$ cat src/rtl/cvsd_pkg.sv
// cvsd_pkg: default parameters and arithmetic helpers shared by the CVSD codec.
package cvsd_pkg;

  localparam int unsigned DataWDef   = 8;
  localparam int unsigned FracWDef   = 4;
  localparam int unsigned DivDef     = 5000;
  localparam int unsigned RunDef     = 3;
  localparam int unsigned StepMinDef = 16;
  localparam int unsigned StepMaxDef = 512;
  localparam int unsigned StepIncDef = 32;
  localparam int unsigned DecayShDef = 4;
  localparam int unsigned LeakShDef  = 5;

  // Offset-binary midscale, expressed in accumulator LSBs.
  function automatic logic [31:0] mid_value(input int unsigned data_w,
                                            input int unsigned frac_w);
    mid_value = 32'd1 << (data_w - 1 + frac_w);
  endfunction

  // a +/- b clamped to [0, 2^acc_w - 1]; the 33-bit sum exposes any carry out.
  function automatic logic [31:0] sat_addsub(input logic [31:0] a, input logic [31:0] b,
                                             input logic up, input int unsigned acc_w);
    logic [32:0] lim;
    logic [32:0] sum;
    lim = (33'd1 << acc_w) - 33'd1;
    sum = {1'b0, a} + {1'b0, b};
    if (up) sat_addsub = (sum > lim) ? lim[31:0] : sum[31:0];
    else    sat_addsub = (b > a) ? 32'd0 : a - b;
  endfunction

endpackage

$ cat src/rtl/cvsd_integrator.sv
// cvsd_integrator: run history, syllabic step adaptation and saturating accumulator.
// With CVSD_LEAK_EN defined the accumulator also leaks toward midscale on every tick.
module cvsd_integrator
  import cvsd_pkg::*;
#(
  parameter int unsigned DATA_W   = DataWDef,
  parameter int unsigned FRAC_W   = FracWDef,
  parameter int unsigned RUN      = RunDef,
  parameter int unsigned STEP_MIN = StepMinDef,
  parameter int unsigned STEP_MAX = StepMaxDef,
  parameter int unsigned STEP_INC = StepIncDef,
  parameter int unsigned DECAY_SH = DecayShDef
`ifdef CVSD_LEAK_EN
  ,
  parameter int unsigned LEAK_SH  = LeakShDef
`endif
) (
  input  logic              clk_i,
  input  logic              rst_ni,
  input  logic              tick_i,
  input  logic              bit_i,
  output logic [DATA_W-1:0] value_o,
  output logic              coin_o
);

  localparam int unsigned      AccW    = DATA_W + FRAC_W;
  localparam int unsigned      FillW   = $clog2(RUN + 1);
  localparam logic [FillW-1:0] FillRun = FillW'(RUN);
  localparam logic [AccW-1:0]  Mid     = AccW'(mid_value(DATA_W, FRAC_W));
  localparam logic [AccW:0]    StepMin = (AccW + 1)'(STEP_MIN);
  localparam logic [AccW:0]    StepMax = (AccW + 1)'(STEP_MAX);
  localparam logic [AccW:0]    StepInc = (AccW + 1)'(STEP_INC);

  logic [RUN-1:0]   hist_q, hist_d;
  logic [FillW-1:0] fill_q, fill_d;
  logic [AccW-1:0]  step_q, step_d;
  logic [AccW-1:0]  acc_q, acc_d;
  logic [AccW-1:0]  base;
  logic [AccW:0]    step_ext;
  logic [AccW:0]    decay;
  logic             coin;
`ifdef CVSD_LEAK_EN
  logic signed [AccW:0] diff;
  logic signed [AccW:0] leak;
`endif

  // Next state for one tick; only committed when tick_i is high.
  always_comb begin
    hist_d   = {hist_q[RUN-2:0], bit_i};
    fill_d   = (fill_q == FillRun) ? fill_q : fill_q + FillW'(1);
    coin     = (fill_d == FillRun) && ((hist_d == '0) || (&hist_d));
    step_ext = {1'b0, step_q};
    decay    = step_ext >> DECAY_SH;
    if (decay == '0) decay = (AccW + 1)'(1);
    if (coin) begin
      step_d = (step_ext + StepInc > StepMax) ? StepMax[AccW-1:0] : AccW'(step_ext + StepInc);
    end else begin
      step_d = (step_ext < decay + StepMin) ? StepMin[AccW-1:0] : AccW'(step_ext - decay);
    end
`ifdef CVSD_LEAK_EN
    // Pull toward midscale by a fraction of the signed offset; never overshoots.
    diff = $signed({1'b0, acc_q}) - $signed({1'b0, Mid});
    leak = diff >>> LEAK_SH;
    base = AccW'($signed({1'b0, acc_q}) - leak);
`else
    base = acc_q;
`endif
    acc_d = AccW'(sat_addsub(32'(base), 32'(step_d), bit_i, AccW));
  end

  // Integrator state advances only on a sample tick.
  always_ff @(posedge clk_i or negedge rst_ni) begin
    if (!rst_ni) begin
      hist_q <= '0;
      fill_q <= '0;
      step_q <= StepMin[AccW-1:0];
      acc_q  <= Mid;
    end else if (tick_i) begin
      hist_q <= hist_d;
      fill_q <= fill_d;
      step_q <= step_d;
      acc_q  <= acc_d;
    end
  end

  assign value_o = acc_q[AccW-1:FRAC_W];
  assign coin_o  = coin;

endmodule

$ cat src/rtl/cvsd_codec.sv
// cvsd_codec: CVSD encoder and decoder sharing an internal sample-tick divider.
// Optional accumulator leak is enabled by defining CVSD_LEAK_EN.
module cvsd_codec
  import cvsd_pkg::*;
#(
  parameter int unsigned DATA_W   = DataWDef,
  parameter int unsigned FRAC_W   = FracWDef,
  parameter int unsigned DIV      = DivDef,
  parameter int unsigned RUN      = RunDef,
  parameter int unsigned STEP_MIN = StepMinDef,
  parameter int unsigned STEP_MAX = StepMaxDef,
  parameter int unsigned STEP_INC = StepIncDef,
  parameter int unsigned DECAY_SH = DecayShDef
`ifdef CVSD_LEAK_EN
  ,
  parameter int unsigned LEAK_SH  = LeakShDef
`endif
) (
  input  logic              CLOCK,
  input  logic              RESET,
  input  logic              enable,
  input  logic [DATA_W-1:0] x,
  input  logic              dec_in,
  output logic              bit_out,
  output logic              bit_valid,
  output logic [DATA_W-1:0] xp,
  output logic              flag,
  output logic [DATA_W-1:0] y,
  output logic              y_valid
);

  localparam int unsigned     CntW    = (DIV > 1) ? $clog2(DIV) : 1;
  localparam logic [CntW-1:0] CntLast = CntW'(DIV - 1);

  logic [CntW-1:0]   cnt_q, cnt_d;
  logic              tick;
  logic              enc_bit;
  logic              enc_coin;
  logic              dec_coin_unused;
  logic [DATA_W-1:0] enc_value;
  logic [DATA_W-1:0] dec_value;
  logic              bit_q;
  logic              valid_q;
  logic              flag_q;

  // Tick divider; dropping enable discards any partial count.
  always_comb begin
    tick = enable && (cnt_q == CntLast);
    if (!enable || tick) cnt_d = '0;
    else                 cnt_d = cnt_q + CntW'(1);
  end

  // Tie resolves upward so a constant midscale input toggles cleanly.
  assign enc_bit = (x >= enc_value);

  cvsd_integrator #(
    .DATA_W  (DATA_W),
    .FRAC_W  (FRAC_W),
    .RUN     (RUN),
    .STEP_MIN(STEP_MIN),
    .STEP_MAX(STEP_MAX),
    .STEP_INC(STEP_INC),
    .DECAY_SH(DECAY_SH)
`ifdef CVSD_LEAK_EN
    ,
    .LEAK_SH (LEAK_SH)
`endif
  ) u_enc (
    .clk_i  (CLOCK),
    .rst_ni (RESET),
    .tick_i (tick),
    .bit_i  (enc_bit),
    .value_o(enc_value),
    .coin_o (enc_coin)
  );

  cvsd_integrator #(
    .DATA_W  (DATA_W),
    .FRAC_W  (FRAC_W),
    .RUN     (RUN),
    .STEP_MIN(STEP_MIN),
    .STEP_MAX(STEP_MAX),
    .STEP_INC(STEP_INC),
    .DECAY_SH(DECAY_SH)
`ifdef CVSD_LEAK_EN
    ,
    .LEAK_SH (LEAK_SH)
`endif
  ) u_dec (
    .clk_i  (CLOCK),
    .rst_ni (RESET),
    .tick_i (tick),
    .bit_i  (dec_in),
    .value_o(dec_value),
    .coin_o (dec_coin_unused)
  );

  // Divider count and registered encoder outputs.
  always_ff @(posedge CLOCK or negedge RESET) begin
    if (!RESET) begin
      cnt_q   <= '0;
      bit_q   <= 1'b0;
      valid_q <= 1'b0;
      flag_q  <= 1'b0;
    end else begin
      cnt_q   <= cnt_d;
      valid_q <= tick;
      if (tick) begin
        bit_q  <= enc_bit;
        flag_q <= enc_coin;
      end
    end
  end

  assign bit_out   = bit_q;
  assign bit_valid = valid_q;
  assign y_valid   = valid_q;
  assign flag      = flag_q;
  assign xp        = enc_value;
  assign y         = dec_value;

endmodule

$ cat config.mk
export PLATFORM = ihp-sg13g2
export DESIGN_NAME = cvsd_codec
export DESIGN_NICKNAME = d
export VERILOG_FILES = /design/src/rtl/cvsd_pkg.sv /design/src/rtl/cvsd_integrator.sv /design/src/rtl/cvsd_codec.sv
export SDC_FILE = /design/constraint.sdc
export NUM_CORES = 1
export LEC_CHECK = 0
export BUFFER_PORTS_ARGS = -buffer_cell sg13g2_buf_2
export CORE_MARGIN = 22
export CORE_UTILIZATION = 65
export CTS_CLUSTER_SIZE = 4
export DETAILED_ROUTE_END_ITERATION = 8
export GPL_TIMING_DRIVEN = 0
export PLACE_DENSITY = 0.88
export SETUP_SLACK_MARGIN = 0.02
export SLEW_MARGIN = 20
export SYNTH_ARGS = -nofsm -noshare
export SYNTH_HDL_FRONTEND = slang
export SYNTH_HIERARCHICAL = 1
export SYNTH_SLANG_ARGS = --single-unit
export TNS_END_PERCENT = 50
$ cat constraint.sdc
create_clock -name CLOCK -period 11.08 [get_ports CLOCK]
set_clock_uncertainty 0.1 [all_clocks]
set_input_delay 1.662 -clock CLOCK [delete_from_list [all_inputs] [get_ports CLOCK]]
set_output_delay 1.662 -clock CLOCK [all_outputs]
set_load 0.005 [all_outputs]
After elaboration in Yosys (flattened, before gate mapping)
Cells that the tools add are included.
Cells by class
  order comparisons: 9
  equal/unequal tests: 5
  add/sub/neg operators: 13
  reduce and logical (&&, ||, !) cells: 13
  muxes and demuxes: 17
Operators with widths (count)
  two-way mux 12 bit: 12
  subtractor 12 bit: 4
  adder 12 x 12 -> 13 bit: 2
  adder 12 x 6 -> 13 bit, second input constant: 2
  adder 13 x 5 -> 13 bit, second input constant: 2
  greater-than comparator 13 x 10 -> 1 bit, second input constant: 2
  greater-than comparator 13 x 12 -> 1 bit, second input constant: 2
  zero test 13 bit: 2
  < comparator 12 x 13 -> 1 bit: 2
  greater-than comparator 12 bit: 2
  two-way mux 8 bit: 2
  adder 13 x 1 -> 13 bit, second input constant: 1
  == test 13 bit, second input constant: 1
  two-way mux 13 bit: 1
  == test 2 bit, second input constant: 4
  >= comparator 8 bit: 1
  zero test 3 bit: 2
  AND reduction 3 bit: 2
  adder 2 x 1 -> 2 bit, second input constant: 2
  two-way mux 2 bit: 2
  logical AND 1 bit: 3
  logical OR 1 bit: 3
  zero test 1 bit: 1
Word-level totals
  output and inout port bits: 20
  bits of input ports: 12
  bits in registers: 72
  word-level logic and storage cells: 69

Depth between registers and ports, before layout
Gate-level depths: netlist of run 1.
  depth in word-level cells: 10
  gate-level depth with buffers: 27

Modules after synthesis
Netlist of run 1, hierarchy kept.
By module, submodules not included
  cvsd_integrator (u_enc): cells an instance 564, area an instance 6487.8 um^2, times used 1, sequential area each 1371.7 um^2
  cvsd_integrator (u_dec): cells an instance 534, area an instance 6380.7 um^2, times used 1, sequential area each 1371.7 um^2
  cvsd_codec: cells an instance 94, area an instance 1543.9 um^2, times used 1, sequential area each 783.8 um^2

Worst setup path after synthesis of run 1
OpenSTA, ideal clock, no wires.
  path kind: input to register
  start point: input port x[0]
  end point: register u_enc.acc_q[9]
  arrival time: 4.425 ns
  stages on the path: 23
  required time: 10.851 ns
  slack: 6.426 ns
  library setup time: 0.129 ns
  buffers on the path: 3
  cells stage by stage: nand2b_1 > o21ai_1 > a21oi_1 > o21ai_1 > o21ai_1 > buf_1 > or3_1 > a21o_1 > inv_1 > buf_1 > nor3_1 > a221oi_1 > buf_1 > a21o_1 > a221oi_1 > or4_1 > a221oi_1 > a221oi_1 > o21ai_1 > a21oi_2 > xor2_1 > a221oi_1 > a21oi_1
Between the ends
  longest elaborated chain between the ends: 9
  elaborated cells between the ends (all ways): 13
  classes of those cells: 2 x add/sub; 3 x order compare; 4 x mux; 4 x reduce/logical
RTL lines
  from (decl): RTL line cvsd_codec.sv:22  | input logic [DATA_W-1:0] x,
  >= comparator 8 bit *: RTL line cvsd_codec.sv:54  | assign enc_bit = (x >= enc_value);
  net enc_bit: RTL line cvsd_codec.sv:37  | logic enc_bit;
  zero test 3 bit / AND reduction 3 bit (equally long branches): RTL line cvsd_integrator.sv:51  | coin = (fill_d == FillRun) && ((hist_d == '0) || (&hist_d));
  logical OR 1 bit *: RTL line cvsd_integrator.sv:51
  logical AND 1 bit *: RTL line cvsd_integrator.sv:51
  net enc_coin: RTL line cvsd_codec.sv:38  | logic enc_coin;
  two-way mux 12 bit *: RTL line cvsd_integrator.sv:55  | if (coin) begin
  adder 12 x 12 -> 13 bit: RTL line cvsd_pkg.sv:26  | sum = {1'b0, a} + {1'b0, b};
  greater-than comparator 13 x 12 -> 1 bit: RTL line cvsd_pkg.sv:27  | if (up) sat_addsub = (sum > lim) ? lim[31:0] : sum[31:0];
  two-way mux 12 bit: RTL line cvsd_pkg.sv:27
  two-way mux 12 bit *: RTL line cvsd_pkg.sv:27
  to (signal assigned): RTL line cvsd_integrator.sv:77  | acc_q <= Mid;
  to (decl): RTL line cvsd_integrator.sv:37  | logic [AccW-1:0] acc_q, acc_d;
Mark *: on every way through the listed nets, which the timed path passes. The rest lies on a longest branch.
A chain may end at the register's enable or synchronous reset.

Final worst setup path of run 1
  start point: input port x[0]
  end point: register u_enc.acc_q[4]
Between the ends
  longest elaborated chain between the ends: 9
  elaborated cells between the ends (all ways): 13
  classes of those cells: 2 x add/sub; 3 x order compare; 4 x mux; 4 x reduce/logical
RTL lines (RTL line)
  >= comparator 8 bit *: cvsd_codec.sv:54
  net enc_bit: cvsd_codec.sv:37
  zero test 3 bit / AND reduction 3 bit (equally long branches): cvsd_integrator.sv:51
  logical OR 1 bit: cvsd_integrator.sv:51
  logical AND 1 bit: cvsd_integrator.sv:51
  two-way mux 12 bit: cvsd_integrator.sv:55
  adder 12 x 12 -> 13 bit: cvsd_pkg.sv:26
  greater-than comparator 13 x 12 -> 1 bit: cvsd_pkg.sv:27
  two-way mux 12 bit: cvsd_pkg.sv:27
  two-way mux 12 bit *: cvsd_pkg.sv:27
Marked as above.

==> results.tsv, run 1 <==
stage	metric	value	unit
timing	Final Worst Setup Slack	5630	ps
timing	maximum clock rate	184	MHz
clock_tree	CTS resizes	0	
clock_tree	clock latency on the worst-skew pair	300	ps
routing	final WL	34000	µm
routing	Final ANT Viol Nets	0	
placed_design	RePlAce Congestion	0.539	
clock_tree	H-tree depth	4	
routing	vias per inst	7.06	
timing	Hold Fails Final Rpt	0	
yosys	sequential element share of the synthesized area	24.5	%
cells_and_area	nets	1328	
yosys	Avg Inst Size Synth	12.1	µm²
global_route	largest net degree at the start of global routing	17	
worst_setup_path	worst path required time	11120	ps
floorplan	die area	37200	µm²
floorplan	tapcells inserted	0	
timing	worst-margin pin slew	459	ps
clock_tree	Root Buffer Master	buf_8	
floorplan	io pins	32	
cells_and_area	most frequent cells in the layout	buf_1, o21ai_1, nor2_1	
clock_tree	total CTS buffers	17	
placed_design	pre-CTS setup slack	5470	ps
status	failing checks	fanout limit	
timing	max-fanout violation count	1	
timing	RSZ-0062 raised after global routing	no	
pwr	cell area power density	42.9	nW/µm²
routing	DRC Markers	0	
worst_setup_path	CP peak stage delay	400	ps
floorplan	Starting Density	65.7	%
cells_and_area	ANT cells	0	
timing	min cycle time layout	5450	ps
yosys	Synth Register Bits	72	
yosys	post-synthesis net count	1204	
global_route	initial antenna violation count	0	
pwr	worst vdd ir	0.000849	V
yosys	Synth cell types	35	
timing	slew margin rel.	81.7	%
placed_design	post-DP HPWL	26500	µm
worst_hold_path	HP Class	reg -> reg	
job	Max-Cap Viols	0	
global_route	vias in the first global route	8790	
clock_tree	Post-CTS Setup Inserts	0	
worst_setup_path	Crit Path Class	in -> reg	
yosys	cell count after synthesis	1192	
cells_and_area	ratio of cells with drive above 1 in the final layout	6.43	%
worst_setup_path	CP Max Fanout	8	
yosys	Main synth FF type	dfrbpq_1	
worst_setup_path	slowest CP cell	nor3_1	
cells_and_area	most common cell after layout, fill and taps aside	buf_1	
placed_design	I/O Buffers	30	
yosys	mapped cell area	14400	µm²
timing	fin crit share	49.1	%
status	status	complete, but fails checks	
yosys	Ys Warns	5	
routing	DR pass1 iterations	5	
clock_tree	CTS sink count	72	
global_route	first-pass GRT wire length	54500	µm
worst_setup_path	CP Launch Type	primary input	
routing	vias post-DR	9331	
floorplan	die height	193	µm
clock_tree	# hold bufs at CTS	0	
floorplan	Core Box Area	21900	µm²
timing	Setup violations, final	0	
routing	Wirelength per Cell	25.8	µm
routing	Starting DRT DRC Count	803	
worst_setup_path	CP endpoint kind	flop	
clock_tree	Clk pin slew, worst setup/hold paths	30	ps
cells_and_area	area grow syn2layout	11.2	%
clock_tree	Max Buffers Root-to-Sink	2	
cells_and_area	Layout fillers	1061	
timing	Final TNS setup	0	ps
floorplan	FP Rows	39	
global_route	GR Util All Layers	12.4	%
worst_setup_path	WP data arrival	5490	ps
floorplan	chip width	193	µm
timing	Final Slew Violations	0	
clock_tree	CTS tree	done	
pwr	Leak	464	nW
global_route	grt total ovfl	0	
==> power by group <==
group | switching (mW) | internal [mW]
Clock | 0.0948 | 0.218
Sequential | 0.000632 | 0.338
Combinational | 0.0222 | 0.0135
Total | 0.118 | 0.570
==> registers in the layout (all words and copies together), names as in the netlist <==
| name | cells |
|---|---|
| u_dec/step_q | 12 |
| u_dec/fill_q | 2 |
| u_enc/acc_q | 12 |
| u_dec/hist_q | 2 |
| bit_valid | 1 |
| cnt_q | 13 |
| u_enc/step_q | 12 |
| flag | 1 |
| u_enc/hist_q | 2 |
| u_enc/fill_q | 2 |
| u_dec/acc_q | 12 |
| bit_out | 1 |
==> per-stage QoR <==
step | util, % | hold WS [ps] | power, mW | cell area [µm²] | cells
floorplan | - | 166 | 0.364 | 14400 | 1192
global placement | 66.9 | 180 | 0.373 | 14700 | 1222
detailed placement | 69.4 | 186 | 0.376 | 15200 | 1297
CTS | 73.0 | 184 | 0.689 | 16000 | 1322
global route | 73.0 | 210 | 0.703 | 16000 | 1322
finish | 73.0 | 193 | 0.688 | 16000 | 1322
==> area by class of cell <==
type | instances | area [µm²] | share of cell area [%]
multi-input combinational | 927 | 9450 | 59.0
sequential | 72 | 3530 | 22.0
buffer | 120 | 1040 | 6.48
timing repair buffer | 105 | 816 | 5.10
clock buffer | 17 | 749 | 4.68
inverter | 73 | 399 | 2.49
clock inverter | 8 | 43.5 | 0.272
==> Yosys cell counts, types with 18 or more instances <==
cell	count	share of area (%)
a21o_1	42	3.7
a21oi_1	95	6.0
a221oi_1	42	4.2
a22oi_1	33	2.5
and2_1	30	1.9
and3_1	22	1.9
buf_1	90	4.5
dfrbpq_1	72	24
inv_1	72	2.7
mux2_1	18	2.3
nand2_1	96	4.8
nand2b_1	37	2.3
nand3_1	42	2.6
nand4_1	25	1.9
nor2_1	107	5.4
nor2b_1	21	1.3
nor3_1	41	2.6
nor4_1	22	1.7
o21ai_1	117	7.4
xnor2_1	40	4.0
xor2_1	28	2.8
==> critical path, delay by kind of cell <==
family | cells | cell delay, ps
buffers and inverters | 9 | 1400
and+or+nand+nor | 8 | 1250
AOI/OAI and AO/OA | 12 | 1160
==> kinds of logic after synthesis <==
logic type / count (synthesis) / share of synthesized area [%]
xor gates and xnor gates: 68 / 6.85
DFF: 72 / 24.5
muxes: 18 / 2.27
buffers and inverters: 193 / 9.97
AOI/OAI and AO/OA: 330 / 23.9
and+or+nand+nor: 511 / 32.6
==> metal layers <==
metal / GRT usage (%) / vias up / wire, µm
Metal5: 0 / - / 38
Metal4: 0.502 / 9 / 2710
Metal3: 21.1 / 533 / 16400
Metal2: 29.0 / 4294 / 14900
Metal1: - / 4495 / -
==> final timing paths <==
check                                         to        startpoint  slack [ps]  depth (start not counted)
worst max-delay path              u_enc/acc_q[4]              x[0]        5630                         29
worst min-delay path                    cnt_q[0]          cnt_q[0]         190                          1
worst max register to register    u_dec/acc_q[7]  u_dec/step_q[11]        6710                         24
worst min register to register          cnt_q[0]          cnt_q[0]         190                          1
max in group asynchronous       u_enc/step_q[10]             RESET        8730                          4
min in group asynchronous         u_dec/acc_q[8]             RESET        1790                          3
No activity file was read; power rests on OpenSTA's default activity.
==> run 2: changes to the inputs <==
- ABC_AREA: default -> 1
- CORE_UTILIZATION: 65 -> 63
- PLACE_DENSITY: 0.88 -> 0.87
- clock period: 11.08 -> 5.2 ns (I/O delays scaled with it)
==> results.tsv, run 2 <==
stage	metric	value	unit	change
status	status	complete, but fails checks		
status	failing checks	fanout limit		
floorplan	die area	31900	µm²	-14%
pwr	Leak	406	nW	-12%
clock_tree	Clk pin slew, worst setup/hold paths	40	ps	about the same
cells_and_area	most frequent cells in the layout	nand2_1, inv_1, nand2_2		
cells_and_area	Reg area	3530	µm²	unchanged
yosys	Main synth FF type	dfrbpq_1		
cells_and_area	ratio of cells with drive above 1 in the final layout	21.4	%	+15 points
clock_tree	Post-CTS Setup Inserts	0		unchanged
worst_setup_path	Crit Path Class	in -> reg		
yosys	Ys Warns	5		unchanged
job	Max-Cap Viols	0		unchanged
routing	wl on Metal2	11100	µm	-26%
routing	vias post-DR	6176		-34%
floorplan	tapcells inserted	0		unchanged
placed_design	I/O Buffers	31		+3.3%
timing	min cycle time layout	4100	ps	
routing	Starting DRT DRC Count	359		-55%
routing	Final ANT Viol Nets	0		unchanged
worst_setup_path	CP Launch Type	primary input		
timing	Setup violations, final	0		unchanged
routing	DR pass1 iterations	5		unchanged
yosys	post-synth top area share	30.9	%	+6.4 points
yosys	mapped cell area	11400	µm²	-21%
clock_tree	Root Buffer Master	buf_4		
yosys	Synth cell types	35		unchanged
worst_setup_path	CP Max Fanout	8		unchanged
yosys	post-synthesis net count	967		-20%
timing	worst-margin pin slew	397	ps	-62.3 ps
cells_and_area	final core occ	69.6	%	-3.5 points
yosys	top-count cell post-synth	nand2_1		
timing	Final TNS setup	0	ps	unchanged
global_route	largest net degree at the start of global routing	17		unchanged
yosys	Synth Register Bits	72		unchanged
timing	Final Worst Setup Slack	1100	ps	-4530 ps
clock_tree	Max Buffers Root-to-Sink	2		unchanged
worst_setup_path	worst path required time	5310	ps	-5810 ps
placed_design	pre-CTS setup slack	788	ps	-4680 ps
cells_and_area	Reg with most FFs	cnt_q		
cells_and_area	Layout fillers	917		-14%
clock_tree	clock latency on the worst-skew pair	330	ps	+30 ps
placed_design	post-DP HPWL	16900	µm	-36%
floorplan	Starting Density	64.2	%	-1.5 points
worst_setup_path	slowest CP cell	nor3_2		
placed_design	RePlAce Congestion	0.505		-6.2%
global_route	GR Util All Layers	9.49	%	-2.9 points
worst_setup_path	Critical Path Most Common Cell	nand2_1		
floorplan	Core Box Area	17800	µm²	-19%
timing	fin crit share	78.8	%	
cells_and_area	max reg flops	13		unchanged
clock_tree	total CTS buffers	17		unchanged
clock_tree	CTS tree	done		
timing	Final Slew Violations	0		unchanged
routing	Metal4 WL	923	µm	-66%
cells_and_area	footprint of the multi-input gates	6740	µm²	-29%
cells_and_area	nets	1049		-21%
global_route	vias in the first global route	5906		-33%
worst_setup_path	CP endpoint kind	flop		
floorplan	io pins	32		unchanged
global_route	first-pass GRT wire length	35500	µm	-35%
yosys	Avg Inst Size Synth	12.0	µm²	-1.1%
yosys	top post-synthesis cells by area	dfrbpq_1, nand2_1, nand2_2, nand3_1, inv_1		
pwr	worst vdd ir	0.00249	V	+190%
timing	RSZ-0062 raised after global routing	no		
worst_setup_path	Worst path top cell family by delay	simple AND/OR/NAND/NOR gates		
yosys	commonest cells in the netlist	nand2_1, inv_1, nand2_2, nand3_1, nor2_1		
global_route	grt total ovfl	0		unchanged
routing	Metal3 wire length	9570	µm	-42%
pwr	Power Total	1.18	mW	+72%
worst_hold_path	HP Class	reg -> reg		
routing	final WL	21600	µm	-36%
floorplan	FP Rows	35		-10%
global_route	initial antenna violation count	0		unchanged
clock_tree	# hold bufs at CTS	0		unchanged
timing	Hold Fails Final Rpt	0		unchanged
yosys	Yosys top cell by area	dfrbpq_1		
pwr	cell area power density	95.8	nW/µm²	+120%
worst_setup_path	WP data arrival	4210	ps	-1280 ps
yosys	sequential element share of the synthesized area	30.9	%	+6.4 points
floorplan	die height	179	µm	-7.4%
floorplan	chip width	179	µm	-7.4%
worst_setup_path	buffer and inverter count on the worst path	5		-4
yosys	cell count after synthesis	955		-20%
routing	DRC Markers	0		unchanged
clock_tree	CTS resizes	0		unchanged
timing	slew margin rel.	84.2	%	+2.5 points
worst_setup_path	CP peak stage delay	280	ps	-120 ps
routing	Wirelength per Cell	20.8	µm	-19%
clock_tree	CTS sink count	72		unchanged
cells_and_area	area grow syn2layout	8.31	%	
timing	maximum clock rate	244	MHz	
clock_tree	H-tree depth	4		unchanged
cells_and_area	most common cell after layout, fill and taps aside	nand2_1		
cells_and_area	ANT cells	0		unchanged
timing	max-fanout violation count	1		unchanged
routing	vias per inst	5.92		-16%
==> run 2: final timing paths <==
check | start | endpoint | slack, ps | cells past startpoint
max | x[0] | u_enc/acc_q[8] | 1100 | 39
min | cnt_q[0] | cnt_q[0] | 190 | 1
max reg2reg | u_enc/acc_q[6] | u_enc/acc_q[8] | 1270 | 39
min reg2reg | cnt_q[0] | cnt_q[0] | 190 | 1
max in group asynchronous | RESET | bit_out | 3480 | 5
min in group asynchronous | RESET | u_enc/hist_q[0] | 970 | 3
==> run 2: layout make-up <==
type | instances | share of cell area, %
Clock inverter | 8 | 0.352
Inverter | 127 | 6.03
Multi-Input combinational cell | 719 | 54.4
Sequential cell | 72 | 28.5
Buffer | 37 | 3.34
Timing Repair Buffer | 63 | 4.15
Clock buffer | 17 | 3.17
==> run 2: kinds of logic after synthesis <==
group	count (synthesis)	share of synthesized area (%)
AOI/OAI and AO/OA	111	9.23
xor gates and xnor gates	48	6.10
buffers and inverters	164	10.2
DFF	72	30.9
muxes	3	0.477
and+or+nand+nor	557	43.2
==> run 2: worst reg2reg max path: cells and delay by family (launching register included) <==
family	cells	stage delay (ps)
compound gates	3	370
buf+inv	6	740
flops	1	210
simple gates	30	2400
==> run 2: report_power, final <==
| part | internal [mW] | switching [mW] |
|---|---|---|
| combinational | 0.0232 | 0.0432 |
| sequential | 0.718 | 0.000775 |
| clock | 0.236 | 0.162 |
==> run 2: per-stage QoR <==
| step | std cells | area, µm² | hold WS, ps |
|---|---|---|---|
| after floorplan | 955 | 11400 | 159 |
| after global placement | 986 | 11700 | 174 |
| after detailed placement | 1018 | 11900 | 185 |
| after CTS | 1043 | 12400 | 194 |
| after global routing | 1043 | 12400 | 203 |
| final | 1043 | 12400 | 190 |
==> run 2: routing by layer <==
layer   part of all wire, %  GRT usage, %
Metal5                 0.27             0
Metal4                  4.3             0
Metal3                   44          14.9
Metal2                   51          24.1
==> run 3: changes to the inputs <==
- CORE_UTILIZATION: 63 -> 57
- PLACE_DENSITY: 0.87 -> 0.83
- clock period: 5.2 -> 3.7 ns (I/O delays scaled with it)
==> results.tsv, run 3 (synthesized netlist as in run 2, its figures left out) <==
stage	metric	value	unit	change
cells_and_area	ratio of cells with drive above 1 in the final layout	21.6	%	+0.25 points
worst_setup_path	slowest CP cell	dfrbpq_1		
routing	DR pass1 iterations	5		unchanged
floorplan	io pins	32		unchanged
pwr	Reg power frac	49.5	%	-11 points
pwr	Net Sw Frac	17.0	%	-0.40 points
routing	DRC Markers	0		unchanged
worst_setup_path	Worst R2R Start	u_enc/acc_q[4]		
global_route	largest net degree at the start of global routing	17		unchanged
placed_design	post-DP HPWL	17000	µm	+0.63%
floorplan	die height	186	µm	+3.9%
timing	max-fanout violation count	1		unchanged
clock_tree	# hold bufs at CTS	0		unchanged
clock_tree	CTS tree	done		
worst_setup_path	CP endpoint kind	flop		
global_route	GR Util All Layers	8.96	%	-0.53 points
routing	Wirelength per Cell	21.2	µm	+2.4%
worst_setup_path	Crit Path Class	reg -> reg		
floorplan	Starting Density	57.9	%	-6.4 points
clock_tree	clock latency on the worst-skew pair	300	ps	-30 ps
floorplan	die area	34400	µm²	+7.9%
cells_and_area	nets	1074		+2.4%
global_route	first-pass GRT wire length	36200	µm	+1.9%
pwr	cell area power density	158	nW/µm²	+65%
worst_setup_path	worst path required time	3780	ps	-1530 ps
status	status	complete, but fails checks		
timing	Hold Fails Final Rpt	0		unchanged
global_route	grt total ovfl	0		unchanged
routing	Starting DRT DRC Count	379		+5.6%
timing	hold slack	192	ps	+1.93 ps
cells_and_area	max reg flops	13		unchanged
worst_setup_path	CP Max Fanout	5		-3
cells_and_area	area grow syn2layout	13.2	%	
worst_hold_path	hold path depth	2		+1
routing	vias post-DR	6300		+2.0%
routing	vias per inst	5.90		-0.38%
timing	maximum clock rate	292	MHz	
floorplan	FP Rows	37		+5.7%
floorplan	Core Box Area	19700	µm²	+11%
routing	Final ANT Viol Nets	0		unchanged
clock_tree	Max Buffers Root-to-Sink	2		unchanged
timing	min cycle time layout	3430	ps	
pwr	combinational share of power	4.7	%	-0.9 points
clock_tree	total CTS buffers	17		unchanged
job	Max-Cap Viols	0		unchanged
pwr	clock power share	45.8	%	+12 points
clock_tree	Clk pin slew, worst setup/hold paths	30	ps	about the same
global_route	vias in the first global route	5947		+0.69%
worst_setup_path	CP peak stage delay	230	ps	-50 ps
cells_and_area	Reg with most FFs	cnt_q		
worst_hold_path	critical hold path startpoint	u_enc/hist_q[0]		
timing	Final TNS setup	0	ps	unchanged
timing	Setup violations, final	0		unchanged
pwr	Int Pwr	1.70	mW	+74%
pwr	Leak	504	nW	+24%
status	failing checks	fanout limit		
routing	final WL	22700	µm	+4.8%
worst_setup_path	WP data arrival	3510	ps	-700 ps
timing	slew margin rel.	84.2	%	about the same
placed_design	I/O Buffers	31		unchanged
cells_and_area	most frequent cells in the layout	nand2_1, inv_1, nand2_2		
worst_setup_path	Register-to-Register Path Depth	39		unchanged
worst_setup_path	Worst path top cell family by delay	simple AND/OR/NAND/NOR gates		
worst_hold_path	hold endpoint	u_enc/hist_q[1]		
timing	fin crit share	92.7	%	
pwr	switching pwr	0.349	mW	+69%
worst_setup_path	Critical Path Most Common Cell	buf_1		
timing	worst-margin pin slew	396	ps	-1.02 ps
placed_design	RePlAce Congestion	0.499		-1.3%
clock_tree	Root Buffer Master	buf_8		
worst_setup_path	R2R setup slack	270	ps	-1000 ps
worst_setup_path	reg-to-reg endpoint	u_enc/acc_q[5]		
worst_setup_path	buffer and inverter count on the worst path	14		+9
pwr	worst vdd ir	0.00213	V	-14%
worst_hold_path	HP Class	reg -> reg		
global_route	initial antenna violation count	0		unchanged
worst_setup_path	CP Launch Type	flop		
floorplan	chip width	186	µm	+3.9%
clock_tree	CTS sink count	72		unchanged
floorplan	tapcells inserted	0		unchanged
cells_and_area	ANT cells	0		unchanged
clock_tree	H-tree depth	4		unchanged
timing	Final Slew Violations	0		unchanged
cells_and_area	most common cell after layout, fill and taps aside	nand2_1		
[run 3: changes by cell type in the layout (fill, tap and decap cells not counted)]
cell     before  now
buf_1        52   73
buf_8        22    7
buf_2        37   41
inv_1       119  117
buf_16        0   16
nand2_1     192  190
inv_2         9   11
buf_4         6    5
nand2_2     108  110
[run 3: how the worst max path moves through the flow]
stage | startpoint | depth (start not counted) | slack (ps) | to
after CTS | u_enc/acc_q[5] | 39 | 20 | u_enc/acc_q[3]
final | u_enc/acc_q[4] | 39 | 270 | u_enc/acc_q[5]
after global placement | x[0] | 38 | -230 | u_enc/acc_q[4]
after global routing | u_enc/acc_q[4] | 39 | -60 | u_enc/acc_q[5]
after floorplan | x[0] | 37 | 540 | u_enc/acc_q[10]
after detailed placement | x[0] | 39 | -460 | u_enc/acc_q[6]
[run 3: power by group through the flow]
stage	registers [mW]	clock network (mW)	logic (mW)
4_1_cts	1.01	0.948	0.0946
3_3_place_gp	1.02	0	0.0849
2_1_floorplan	1.02	0	0.0578
5_1_grt	1.01	0.974	0.106
3_5_place_dp	1.02	0	0.0925
6_report	1.01	0.938	0.0968
[run 3: layout make-up]
cell class,count,area [µm²]
fillers,1047,6810
clock buffers,17,749
multi-input cells,719,6740
plain buffers,37,414
flip-flops and latches,72,3530
clock inverters,8,43.5
repair buffers,88,702
inverters,127,749
[run 3: what timing repair did]
action / 4_1_cts / 5_1_grt
setup buffers: 1 / 23
gates resized for setup: 1 / 6
pin swaps: 1 / 7
setup endpoints to repair: 10 / 22
[run 3: routing by layer]
layer | routed length, µm | track usage [%]
Metal2 | 11600 | 22.6
Metal3 | 10000 | 14.2
Metal4 | 1130 | 0.0796
Metal5 | 10 | 0
[run 3: tightest hold or removal path, delay by kind of cell (launching register included)]
| kind | cells | cell delay (ps) |
|---|---|---|
| and+or+nand+nor | 1 | 40 |
| AOI/OAI and AO/OA | 1 | 40 |
| DFF | 1 | 180 |
[run 3: per-stage QoR]
stage	area, µm²	instances	power (mW)	worst slack [ps]	util, %
2_1_floorplan	11400	955	1.08	541	-
3_3_place_gp	11700	986	1.11	-225	59.3
3_5_place_dp	11900	1019	1.11	-461	60.5
4_1_cts	12700	1045	2.05	24.8	64.6
5_1_grt	12900	1068	2.09	-56.9	65.5
6_report	12900	1068	2.05	269	65.5
